## config.mk

```make
export PLATFORM = asap7
export DESIGN_NAME = cpu_sequencer
export DESIGN_NICKNAME = d
export VERILOG_FILES = /design/src/rtl/codes.sv /design/src/rtl/stall_watchdog.sv /design/src/rtl/cpu_sequencer.sv
export SDC_FILE = /design/constraint.sdc
export NUM_CORES = 1
export LEC_CHECK = 0
export BUFFER_PORTS_ARGS = -buffer_cell BUFx3_ASAP7_75t_R
export CAP_MARGIN = 20
export CORE_MARGIN = 1.5
export CORE_UTILIZATION = 30
export CORNER = BC
export DETAILED_ROUTE_END_ITERATION = 6
export PLACE_DENSITY = 0.54
export REMOVE_ABC_BUFFERS = 1
export SYNTH_ARGS = -nofsm -noshare
export SYNTH_HDL_FRONTEND = slang
export SYNTH_SLANG_ARGS = --single-unit
```

## constraint.sdc

```tcl
# times in ps, capacitances in fF
create_clock -name clk -period 415 [get_ports clk]
set_clock_uncertainty 20 [all_clocks]
set_input_delay 20.75 -clock clk [delete_from_list [all_inputs] [get_ports clk]]
set_output_delay 20.75 -clock clk [all_outputs]
set_load 2 [all_outputs]
```

## src/rtl/codes.sv

```systemverilog
// Shared CPU encodings: sequencer state and counter helpers.
package codes;

    localparam int unsigned CNT_W = 32;

    typedef enum logic [1:0] {
        FETCH  = 2'd0,
        EXEC1  = 2'd1,
        EXEC2  = 2'd2,
        HALTED = 2'd3
    } state_t;

    localparam logic [CNT_W-1:0] CNT_MAX = {CNT_W{1'b1}};

    // Increment that sticks at all-ones instead of wrapping.
    function automatic logic [CNT_W-1:0] sat_inc(input logic [CNT_W-1:0] v);
        return (v == CNT_MAX) ? v : v + CNT_W'(1);
    endfunction

endpackage

```

## src/rtl/stall_watchdog.sv

```systemverilog
// Consecutive-stall watchdog: fires once the run of stall cycles reaches the
// threshold and keeps a sticky timeout flag until reset.
module stall_watchdog
    import codes::*;
#(
    parameter int unsigned WATCHDOG_CYCLES = 1024
) (
    input  logic clk,
    input  logic rst_n,
    input  logic stall_i,
    output logic fire_c_o,
    output logic timeout_o
);

    localparam logic [CNT_W-1:0] LIMIT   = CNT_W'(WATCHDOG_CYCLES);
    localparam logic             ENABLED = (WATCHDOG_CYCLES != 0);

    logic [CNT_W-1:0] run_q, run_d;
    logic             timeout_q, timeout_d;
    logic             fire_c;

    // The edge that closes the WATCHDOG_CYCLES-th stall cycle is the one that halts.
    always_comb begin
        fire_c    = ENABLED & stall_i & (run_q == LIMIT - CNT_W'(1));
        run_d     = stall_i ? sat_inc(run_q) : '0;
        timeout_d = timeout_q | fire_c;
    end

    always_ff @(posedge clk or negedge rst_n) begin
        if (!rst_n) begin
            run_q     <= '0;
            timeout_q <= 1'b0;
        end else begin
            run_q     <= run_d;
            timeout_q <= timeout_d;
        end
    end

    assign fire_c_o  = fire_c;
    assign timeout_o = timeout_q;

endmodule

```

## src/rtl/cpu_sequencer.sv

```systemverilog
// Multicycle FETCH/EXEC1/EXEC2 sequencer with halt detection, stall watchdog
// and retire/stall performance counters.
module cpu_sequencer
    import codes::*;
#(
    parameter int unsigned WATCHDOG_CYCLES = 1024
) (
    input  logic             clk,
    input  logic             rst_n,
    input  logic             waitrequest_i,
    input  logic             ram_read_en_i,
    input  logic             ram_write_en_i,
    input  logic             muldiv_busy_i,
    input  logic [CNT_W-1:0] next_pc_i,
    output state_t           state_o,
    output logic             stall_o,
    output logic             active_o,
    output logic             retire_o,
    output logic [CNT_W-1:0] instr_count_o,
    output logic [CNT_W-1:0] stall_cycles_o,
    output logic             timeout_o
);

    state_t           state_q, state_d;
    logic [CNT_W-1:0] instr_q, instr_d;
    logic [CNT_W-1:0] stall_cyc_q, stall_cyc_d;

    logic mem_stall_c;
    logic md_stall_c;
    logic stall_c;
    logic advance_c;
    logic retire_c;
    logic wd_fire_c;

    stall_watchdog #(
        .WATCHDOG_CYCLES(WATCHDOG_CYCLES)
    ) u_watchdog (
        .clk      (clk),
        .rst_n    (rst_n),
        .stall_i  (stall_c),
        .fire_c_o (wd_fire_c),
        .timeout_o(timeout_o)
    );

    // A memory wait only matters when the decoder is actually accessing memory.
    always_comb begin
        mem_stall_c = waitrequest_i & (ram_read_en_i | ram_write_en_i);
        md_stall_c  = (state_q == EXEC2) & muldiv_busy_i;
        stall_c     = (state_q != HALTED) & (mem_stall_c | md_stall_c);
        advance_c   = ~stall_c & (state_q != HALTED);
    end

    always_comb begin
        state_d  = state_q;
        retire_c = 1'b0;
        case (state_q)
            FETCH: begin
                if (advance_c) state_d = EXEC1;
            end
            EXEC1: begin
                if (advance_c) state_d = EXEC2;
            end
            EXEC2: begin
                if (advance_c) begin
                    retire_c = 1'b1;
                    state_d  = (next_pc_i == '0) ? HALTED : FETCH;
                end
            end
            HALTED: begin
                state_d = HALTED;
            end
            default: begin
                state_d = FETCH;
            end
        endcase
        // Watchdog expiry overrides whatever the sequencer wanted to do.
        if (wd_fire_c) state_d = HALTED;
    end

    always_comb begin
        instr_d     = retire_c ? instr_q + CNT_W'(1) : instr_q;
        stall_cyc_d = stall_c ? sat_inc(stall_cyc_q) : stall_cyc_q;
    end

    always_ff @(posedge clk or negedge rst_n) begin
        if (!rst_n) begin
            state_q     <= FETCH;
            instr_q     <= '0;
            stall_cyc_q <= '0;
        end else begin
            state_q     <= state_d;
            instr_q     <= instr_d;
            stall_cyc_q <= stall_cyc_d;
        end
    end

    assign state_o        = state_q;
    assign stall_o        = stall_c;
    assign active_o       = (state_q != HALTED);
    assign retire_o       = retire_c;
    assign instr_count_o  = instr_q;
    assign stall_cycles_o = stall_cyc_q;

endmodule

```

### Word level (Yosys, flattened, before mapping)

Cells that the tools add are included.

| cells by class | value |
|---|---|
| $add $sub $neg | 3 |
| eq/ne operators | 11 |
| muxes and demuxes | 10 |
| bitwise logic cells | 10 |
| reduce and logical (&&, ||, !) cells | 4 |

Operator list:

| operator | count |
|---|---|
| adder 32 x 1 -> 32 bit (second input constant) | 3 |
| == test 32 bit (second input constant) | 2 |
| two-way mux 32 bit | 2 |
| == test 32 x 10 -> 1 bit (second input constant) | 1 |
| zero test 32 bit | 1 |
| two-way mux 2 bit | 5 |
| != test 3 x 2 -> 1 bit (second input constant) | 3 |
| one-hot mux 2 bit (4 select lines) | 1 |
| AND 1 bit | 5 |
| == test 2 bit (second input constant) | 2 |
| != test 2 bit (second input constant) | 2 |
| bitwise OR 1 bit | 3 |
| AND reduction 3 bit | 1 |
| == test 2 x 1 -> 1 bit (second input constant) | 1 |
| zero test 2 bit | 1 |
| two-way mux 1 bit | 2 |
| NOT 1 bit | 2 |
| AND reduction 2 bit | 1 |

| word-level totals | value |
|---|---|
| bits in registers | 99 |
| input port bits | 38 |
| output and inout port bits | 70 |

### Longest topological paths before layout

Gate-level depths: netlist of the first run.

| depth | value |
|---|---|
| word-level depth | 9 |
| gate-level depth with buffers | 8 |
| mapped depth without buffers | 6 |

### Hierarchy

From an unflattened synthesis of the first run, not the netlist that was laid out.

| unflattened totals | value |
|---|---|
| cell total of the unflattened synthesis | 561 |
| area, all modules | 82.610 µm² |

Modules (own cells, without submodules):

| module | instances | cells an instance | area each (µm²) | sequential area each (µm²) |
|---|---|---|---|---|
| cpu_sequencer | 1 | 354 | 53.173 | 25.019 |
| stall_watchdog | 1 | 207 | 29.437 | 12.510 |

### Worst setup path before layout of the first run

Ideal clock, no wire load.

| timing path | value |
|---|---|
| path type | reg2reg |
| from | register state_q[0] (netlist: state_o[0]) |
| to | register instr_q[31] (netlist: instr_count_o[31]) |
| setup time | 14.7 ps |
| data arrival time | 235.8 ps |
| data required time | 380.3 ps |
| path slack | 144.5 ps |
| stages on the path, launching flop included | 9 |
| path buffers | 2 |
| path through | DFFASRHQNx1 -> INVx2 -> OR5x1 -> BUFx3 -> OR5x1 -> BUFx3 -> OR5x1 -> NOR2x1 -> XNOR2x2 |

| between the ends | value |
|---|---|
| word-level cells in the longest chain between the ends | 8 |
| elaborated cells between the ends (all ways) | 9 |
| classes of those cells | eq/ne (2); mux (2); bitwise (5) |

RTL lines:

| what | line | source |
|---|---|---|
| from (decl) | cpu_sequencer.sv:24 | `state_t state_q, state_d;` |
| from (signal assigned) | cpu_sequencer.sv:91 | `state_q <= state_d;` |
| == test 2 bit | cpu_sequencer.sv:48, cpu_sequencer.sv:56 |  |
| AND 1 bit | cpu_sequencer.sv:48 | `md_stall_c = (state_q == EXEC2) & muldiv_busy_i;` |
| bitwise OR 1 bit | cpu_sequencer.sv:49 | `stall_c = (state_q != HALTED) & (mem_stall_c \| md_stall_c);` |
| AND 1 bit | cpu_sequencer.sv:49 |  |
| NOT 1 bit | cpu_sequencer.sv:50 | `advance_c = ~stall_c & (state_q != HALTED);` |
| AND 1 bit | cpu_sequencer.sv:50 |  |
| two-way mux 1 bit | cpu_sequencer.sv:64 | `if (advance_c) begin` |
| two-way mux 1 bit (*) | cpu_sequencer.sv:56 | `case (state_q)` |
| to (signal assigned) | cpu_sequencer.sv:92 | `instr_q <= instr_d;` |
| to (decl) | cpu_sequencer.sv:25 | `logic [CNT_W-1:0] instr_q, instr_d;` |

Every way passes the cells marked *; elsewhere a longest branch is shown, timed or not.
A chain may end at the register's enable or synchronous reset.

### Worst setup path after layout of the first run

| timing path | value |
|---|---|
| from | register state_q[1] (netlist: state_o[1]) |
| to | output port stall_o |

| between the ends | value |
|---|---|
| word-level cells in the longest chain between the ends | 4 |
| elaborated cells between the ends (all ways) | 5 |
| classes of those cells | eq/ne (2); bitwise (3) |

RTL lines:

| what | line | source |
|---|---|---|
| == test 2 bit | cpu_sequencer.sv:48 |  |
| AND 1 bit | cpu_sequencer.sv:48 |  |
| bitwise OR 1 bit | cpu_sequencer.sv:49 |  |
| AND 1 bit (*) | cpu_sequencer.sv:49 |  |
| to (decl) | cpu_sequencer.sv:16 | `output logic stall_o,` |

Marked as above.

==> results of run 1 <==
[routing by layer]
metal / wire length [µm] / GRT usage / part of all wire
M7: 0 / 0 / 0
M3: 766 / 0.105 / 0.49
M5: 79 / 0.0229 / 0.050
M4: 86 / 0.0126 / 0.055
M6: 0 / 0 / 0
M2: 638 / 0.125 / 0.41
[power groups by stage]
stage	clock network (µW)	registers (µW)	logic [µW]
CTS	202	247	66.5
global route	212	248	69.9
floorplan	0	254	30.8
finish	197	247	65.9
global placement	0	255	61.9
detailed placement	0	255	63.8
[placed cells by master, fill, tap and decap left out, drive strengths merged, types with 18 or more instances in the layout]
cell type	n
BUF	133
DFFASRHQN	99
TIEHI	99
INV	80
XNOR2	47
OR3	45
OR4	44
OR2	24
AND3	21
NAND2	18
OR5	18
[stage by stage]
stage               hold slack (ps)  instance area, µm²
floorplan                     -16.2                78.5
global placement               18.0                91.2
detailed placement             19.1                91.6
CTS                            1.61                94.5
global route                   3.09                94.5
finish                         4.66                94.5
[registers in the layout (all words and copies together), names as in the netlist]
signal	cells
instr_count_o	32
stall_cycles_o	32
state_o	2
u_watchdog.run_q	32
u_watchdog.timeout_o	1
[critical path, stage by stage (launching register included)]
cell and delay, ps:
DFFASRHQNx1 58, INVx1 17, AO21x1 21, NAND2x1 40
INVx1 85, BUFx3 35
[cells in the mapped netlist]
cell,number
XOR2x2,6
INVx1,73
AND5x1,2
AND4x1,5
BUFx2,6
AO211x2,1
OR2x2,24
AOI211x1,2
INVx2,1
XNOR2x1,6
BUFx3,5
TIEHIx1,1
BUFx6f,1
AOI21x1,4
OR4x1,44
XNOR2x2,41
OR5x1,18
OAI21x1,16
AND2x2,16
NAND2x1,18
DFFASRHQNx1,99
OR3x1,45
NOR3x1,3
NOR2x1,16
OA21x2,11
OAI22x1,1
AND3x1,21
OA211x2,1
AO21x1,5
[cells by family (layout without fill, tap and decap cells)]
family,after synthesis,in the layout,share of synthesized area
simple gates,212,212,0.267
flops,99,99,0.499
buf+inv,86,214,0.0568
xor+xnor,53,53,0.114
compound gates,41,41,0.0630
other cells,1,99,0.000581
[layout make-up]
type                            instances  area, µm²
Fill cell                            1194        153
Multi-Input combinational cell        306       33.4
Tap cell                              116       3.38
Inverter                               74       3.25
Clock inverter                          7      0.846
Timing Repair Buffer                  124       10.8
Clock buffer                            9      0.919
Tie cell                               99       4.33
Sequential cell                        99       37.5
[final timing paths]
path,startpoint,to,cells after the start
hold reg to reg,u_watchdog.timeout_o,u_watchdog.timeout_o,1
setup / recovery,state_o[1],stall_o,5
hold / removal,rst_n,instr_count_o[27],6
min in group clk,ram_read_en_i,instr_count_o[0],5
setup reg to reg,state_o[1],state_o[1],7
max in group asynchronous,rst_n,instr_count_o[23],5
[repair_timing]
action	in CTS	in global routing
endpoints found under the setup margin	0	0
endpoints found under the hold margin	61	0
hold buffers	16	0
==> results.yml, run 1 <==
cts:
  cts.sinks: 99
  cts_buffer_depth: 2
  cts_tree: "done"
  ctsResizeCount: 0
  htree_num_levels: 3
  post-cts-setup-buffers: 0
  clockRootBuffer: "BUFx4"
  cts_buffers: 9
  clk_latency_ps: 51
  clkTransAtPathRegs_ps: 23
floorplanning:
  core_um2: 248
  rows: 58
  die_width_um: 18.8
  die-area_um2: 355
  die_h_um: 18.8
  initial_core_util: 0.304
  ios: 108
global_route:
  grt_pass1_wl_um: 2600
  grt_usage: 0.0542
  gr-total-overflow: 0
  grt_max_degree: 57
  grt_pass1_vias: 5067
sta:
  setup_viol: 0
  fmax_ghz: 2.84
  fin_tns_setup_ps: 0
  final_max_slew_viol_count: 0
  maxSlewHeadroom: 0.302
  period_needed_ps: 352
  tightest_slew_ps: 223
  rsz0062_at_grt: "false"
  hold_viol: 0
  period_share: 0.848
  layout_setup_ws_ps: 63.2
routing:
  vias_per_cell: 6.32
  antenna_left: 0
  wl_per_cell_um: 1.88
  first_pass_iters: 5
  drt_iter0_markers: 127
  wl_um: 1570
  routed-via-count: 5270
  drc_errors: 0
placement:
  post-dp-hpwl_um: 1210
  port_buffers: 107
  dp_slack_ps: 102
  routabilityCongestion: 0.537
  placed_cells: 802
power_and_ir_drop:
  switchingPower_uw: 174
  power.total_uw: 510
  p_leak_uw: 0.0488
  p_int_uw: 336
  irDropWorstVdd_mv: 1.81
  combPwrFrac: 0.129
  swShare: 0.341
  p_seq_frac: 0.485
  clkPwrFrac: 0.386
  power_density_mw_per_mm2: 5400
layout:
  final_cells: 834
  antennaDiodeCount: 0
  finalCoreUtilization: 0.381
  layout.nets: 751
  area_growth_pct: 25.6
  drive_gt1_frac: 0.336
synthesis:
  syn_avg_cell_area_um2: 0.153
  yosysWarnings: 1
  ys_types: 29
  yosysTopAreaCellShare: 0.499
  synth_cells: 492
  synth_top_area_cell: "DFFASRHQNx1"
  yosysSeqAreaShare: 0.499
  synth.area.top_cells: "DFFASRHQNx1, XNOR2x2, OR4x1"
  ys_seq_elements: 99
  netlist_area_um2: 75.2
critical_path:
  critPathKind: "reg -> out"
  r2r_slack_ps: 91
  crit_arrival_ps: 311
  cp_max_fo: 31
  start_kind: "flip-flop"
  crit_path_end_kind: "output port"
  crit_required_ps: 374
status:
  outcome: "completed"
run:
  maxCapViolations: 0
min_path:
  hold_path_class: "in -> async"
Note: power is estimated with default switching activity, not from simulation.
==> run 2: changes to the inputs <==
- PLACE_DENSITY: 0.54 -> 0.56
- clock period: 415 -> 290 ps (I/O delays scaled with it)
==> run 2 against run 1 <==
Core utilization increased by 0.69 points. Largest cell class unchanged. Worst hold slack lost 3.6 ps. Sequential cell count stayed put.
==> results.yml, run 2 (synthesized netlist as in run 1, its figures left out) <==
power_and_ir_drop:
  clkPwrFrac: 0.375
  p_seq_frac: 0.492
  irDropWorstVdd_mv: 2.43
  power.total_uw: 718
  combPwrFrac: 0.133
  switchingPower_uw: 230
  p_int_uw: 489
  swShare: 0.320
  power_density_mw_per_mm2: 7460
  p_leak_uw: 0.0516
critical_path:
  endpoint: "stall_cycles_o[31]"
  worstReg2RegEnd: "stall_cycles_o[31]"
  crit_required_ps: 306
  start_kind: "flip-flop"
  worst_r2r_path_depth: 6
  critPathKind: "reg -> reg"
  cp_max_fo: 10
  crit_arrival_ps: 295
  crit_path_end_kind: "flip-flop"
  worstReg2RegStart: "stall_cycles_o[0]"
  startpoint: "stall_cycles_o[0]"
  r2r_slack_ps: 11
layout:
  finalCoreUtilization: 0.388
  mostFrequentLayoutCells: "BUFx3, DFFASRHQNx1, TIEHIx1"
  layout.nets: 776
  final_cells: 859
  drive_gt1_frac: 0.359
  antennaDiodeCount: 0
  num-fill-cells: 1165
  area_growth_pct: 27.9
  layout_commonest_cell: "BUFx3"
routing:
  drt-m2-wl_um: 660
  dr_wl_m3_um: 772
  wl_um: 1620
  first_pass_iters: 4
  drt_iter0_markers: 78
  dr_wl_m4_um: 123
  drc_errors: 0
  antenna_left: 0
  vias_per_cell: 6.36
  routed-via-count: 5461
  wl_per_cell_um: 1.89
cts:
  clockRootBuffer: "BUFx4"
  cts_buffer_depth: 2
  cts.sinks: 99
  htree_num_levels: 3
  clkTransAtPathRegs_ps: 22
  clk_latency_ps: 50
  post-cts-setup-buffers: 0
  cts_buffers: 9
  cts_tree: "done"
sta:
  holdWs_ps: 1.07
  maxSlewHeadroom: 0.472
  rsz0062_at_grt: "false"
  period_share: 0.964
  period_needed_ps: 279
  setup_viol: 0
  fin_tns_setup_ps: 0
  tightest_slew_ps: 169
  final_max_slew_viol_count: 0
  fmax_ghz: 3.58
  hold_viol: 0
floorplanning:
  rows: 58
  ios: 108
  die_width_um: 18.8
  die-area_um2: 355
  initial_core_util: 0.304
  die_h_um: 18.8
  core_um2: 248
global_route:
  grt_pass1_wl_um: 2590
  grt_usage: 0.0546
  grt_pass1_vias: 5110
  gr-total-overflow: 0
  grt_max_degree: 44
min_path:
  hold_path_class: "in -> async"
placement:
  post-dp-hpwl_um: 1290
  routabilityCongestion: 0.548
  port_buffers: 107
  placed_cells: 825
run:
  maxCapViolations: 0
status:
  outcome: "completed"
==> run 2: changes by cell type in the layout (fill, tap and decap cells not counted), moves of 2 or more <==
cell	before	now
BUFx2	16	22
INVx3	3	1
INVx4	2	0
BUFx3	107	130
==> run 2: power by group through the flow <==
stage               combinational (µW)  clock [µW]  sequential [µW]
floorplan                         44.1           0              363
global placement                  91.3           0              364
detailed placement                92.0           0              364
CTS                               96.4         276              353
global route                       102         288              354
finish                            95.8         269              353
==> run 2: worst min path at each step <==
stage	startpoint	to	slack [ps]
2_1_floorplan	rst_n	instr_count_o[0]	-22
3_3_place_gp	rst_n	instr_count_o[27]	12
3_5_place_dp	rst_n	instr_count_o[27]	11
4_1_cts	rst_n	stall_cycles_o[16]	0.3
5_1_grt	ram_write_en_i	instr_count_o[0]	2
6_report	rst_n	stall_cycles_o[16]	1
==> run 2: final cells by class <==
cell class / instances / area [µm²] / share of cell area
flip-flops and latches: 99 / 37.5 / 0.390
multi-input cells: 306 / 33.4 / 0.347
repair buffers: 149 / 12.8 / 0.133
tie cells: 99 / 4.33 / 0.0450
well taps: 116 / 3.38 / 0.0352
inverters: 74 / 3.27 / 0.0339
clock buffers: 13 / 1.21 / 0.0126
clock inverters: 3 / 0.277 / 0.00288
==> run 2: routing by layer <==
| metal | vias up | part of all wire | global-route usage |
|---|---|---|---|
| M1 | 2051 | - | - |
| M2 | 3045 | 0.41 | 0.127 |
| M3 | 291 | 0.48 | 0.105 |
| M4 | 74 | 0.076 | 0.0157 |
| M5 | 0 | 0.040 | 0.0193 |
| M6 | 0 | 0 | 0 |
| M7 | - | 0 | 0 |
==> run 2: per-stage QoR <==
stage | setup WS (ps) | cell area (µm²)
after floorplan | 11.4 | 78.5
after global placement | 17.6 | 93.4
after detailed placement | 16.1 | 93.4
after CTS | 12.1 | 96.2
after global routing | 3.03 | 96.2
final | 10.5 | 96.2
==> run 2: critical path: stages (launching register included) <==
cell and delay [ps]:
DFFASRHQNx1 49, OR4x1 34, OR3x1 27, OR4x1 31, OR4x1 50, OR4x1 40, OAI21x1 12
==> run 2: what timing repair did <==
action / 4_1_cts / 5_1_grt
hold buffers: 18 / 0
hold endpoints to repair: 48 / 0
resized for setup: 1 / 0
setup endpoints to repair: 1 / 0
==> run 3: changes to the inputs <==
- CORE_UTILIZATION: 30 -> 52
- PLACE_DENSITY: 0.56 -> 0.83
- SYNTH_HIERARCHICAL: default -> 1
- SYNTH_MINIMUM_KEEP_SIZE: default -> 0
==> run 3 against run 2 <==
Clock-buffer cell count fell by 2. Critical path type unchanged. Combinational power rose to 5.9 times the previous value. Register-to-register slack got worse by 5 ps. Critical path depth rose by 4. Sequential share of layout area fell by 2.7 points. Wire length rose by 15%. Maximum frequency fell by 1.8%. Final area rose by 7.3%. Worst hold slack improved by 1.4 ps. Worst setup slack got worse by 5.1 ps. Sequential power rose by 50%. Die area fell by 31%.
==> results.yml, run 3 <==
sta:
  period_needed_ps: 285
  rsz0062_at_grt: "false"
  tightest_slew_ps: 255
  fmax_ghz: 3.51
  fin_tns_setup_ps: 0
  layout_setup_ws_ps: 5.40
  setup_viol: 0
  maxSlewHeadroom: 0.202
  final_max_slew_viol_count: 0
  period_share: 0.981
  hold_viol: 0
floorplanning:
  die-area_um2: 243
  initial_core_util: 0.529
  ios: 108
  die_width_um: 15.6
  rows: 46
  die_h_um: 15.6
  core_um2: 156
synthesis:
  syn_avg_cell_area_um2: 0.147
  synth_cells: 561
  synth.area.top_cells: "DFFASRHQNx1, XNOR2x2, OR4x1"
  ys_seq_elements: 99
  synth_common_cells: "INVx1, DFFASRHQNx1, OR3x1"
  synth_top_area_cell: "DFFASRHQNx1"
  yosysTopAreaCellShare: 0.454
  netlist_area_um2: 82.6
  yosys_most_used_dff: "DFFASRHQNx1"
  ys_types: 38
  yosysWarnings: 33
  yosysSeqAreaShare: 0.454
  synthArstFlopShare: 1.00
  yosysMostFrequentCell: "INVx1"
critical_path:
  critPathKind: "reg -> reg"
  worstReg2RegStart: "state_o[1]"
  crit_arrival_ps: 301
  cp_max_fo: 9
  startpoint: "state_o[1]"
  start_kind: "flip-flop"
  crit_required_ps: 307
  crit_path_end_kind: "flip-flop"
global_route:
  grt_max_degree: 65
  grt_pass1_wl_um: 2940
  grt_use_m2: 0.197
  grtUsagem4: 0.0216
  grt_usage: 0.0919
  gr-total-overflow: 0
  grt_pass1_vias: 5970
  grtUsagem3: 0.200
  top_usage_layer: "M3"
routing:
  first_pass_iters: 4
  wl_um: 1870
  routed-via-count: 6347
  wl_per_cell_um: 2.07
  dr_wl_m4_um: 204
  vias_per_cell: 7.01
  drt_iter0_markers: 142
  dr_wl_m3_um: 983
  drt-m2-wl_um: 621
  drc_errors: 0
  antenna_left: 0
layout:
  layout.nets: 847
  layout_commonest_cell: "BUFx3"
  drive_gt1_frac: 0.330
  antennaDiodeCount: 0
  area_growth_pct: 25.0
  final_cells: 906
  mostFrequentLayoutCells: "BUFx3, INVx1, DFFASRHQNx1, TIEHIx1, OR3x1"
  fin_area_um2: 103
power_and_ir_drop:
  p_leak_uw: 0.0535
  irDropWorstVdd_mv: 3.77
  power.total_uw: 1390
  power_density_mw_per_mm2: 13400
placement:
  placed_cells: 865
  port_buffers: 107
  placed_cell_area_um2: 99.7
  post-dp-hpwl_um: 1410
  dp_slack_ps: 3.78
  routabilityCongestion: 0.614
min_path:
  hold_start: "muldiv_busy_i"
  hold_path_class: "in -> reg"
cts:
  htree_num_levels: 3
  cts.sinks: 99
  cts_buffer_depth: 2
  clkTransAtPathRegs_ps: 22
  cts_buffers: 9
  cts_tree: "done"
  clk_latency_ps: 51
  clockRootBuffer: "BUFx4"
status:
  outcome: "completed"
run:
  maxCapViolations: 0
[run 3: stage by stage]
| stage | hold WS [ps] | util |
|---|---|---|
| finish | 2.45 | 0.661 |
| floorplan | -22.4 | - |
| detailed placement | 23.2 | 0.638 |
| global route | 2.67 | 0.661 |
| global placement | 21.8 | 0.638 |
| CTS | 1.49 | 0.658 |
[run 3: what timing repair did]
action / 4_1_cts / 5_1_grt
endpoints found under the hold margin: 73 / 0
endpoints found under the setup margin: 0 / 16
resized for setup: 0 / 2
hold buffers: 20 / 0
setup buffers: 0 / 3
[run 3: final timing paths]
kind	endpoint	slack (ps)	cells after the start
setup / recovery	u_watchdog/run_q[4]	5	10
hold / removal	stall_cycles_o[15]	2	6
setup reg to reg	u_watchdog/run_q[4]	5	10
hold reg to reg	instr_count_o[31]	24	2
max in group asynchronous	stall_cycles_o[2]	150	6
min in group asynchronous	u_watchdog/run_q[22]	14	7
[run 3: power by group]
group          internal [µW]  switching, µW
clock network            107            182
logic                    287            282
registers                469           61.0
[run 3: layout make-up]
type                            instances  area [µm²]
Sequential cell                        99        37.5
Multi-Input combinational cell        337        38.5
Timing Repair Buffer                  161        14.1
Inverter                              102        4.51
Clock inverter                          5       0.452
Tap cell                               92        2.68
Fill cell                             731        53.0
Clock buffer                           11        1.17
Tie cell                               99        4.33
[run 3: logic make-up after synthesis]
| logic type | Yosys count | share of synthesized area |
|---|---|---|
| AO/OA/AOI/OAI | 64 | 0.0905 |
| XOR/XNOR | 49 | 0.0962 |
| buffers and inverters | 123 | 0.0791 |
| flip-flops | 99 | 0.454 |
| other | 2 | 0.00106 |
| AND/OR/NAND/NOR | 224 | 0.279 |
[run 3: per-layer routing]
layer  up-vias  part of all wire
M2        3457              0.33
M3         501              0.53
M4          72              0.11
M7           -                 0
M5           0             0.033
M6           0                 0
M1        2317                 -
[run 3: worst max-delay path, cell delays in order (launching register included)]
cell and delay [ps]:
DFFASRHQNx1 53, NOR2x1 16, INVx1 13, NAND2x1 11
INVx2 10, INVx1 9, OR5x1 37, OR4x2 42
BUFx6f 20, NAND3x1 18, AND3x1 20
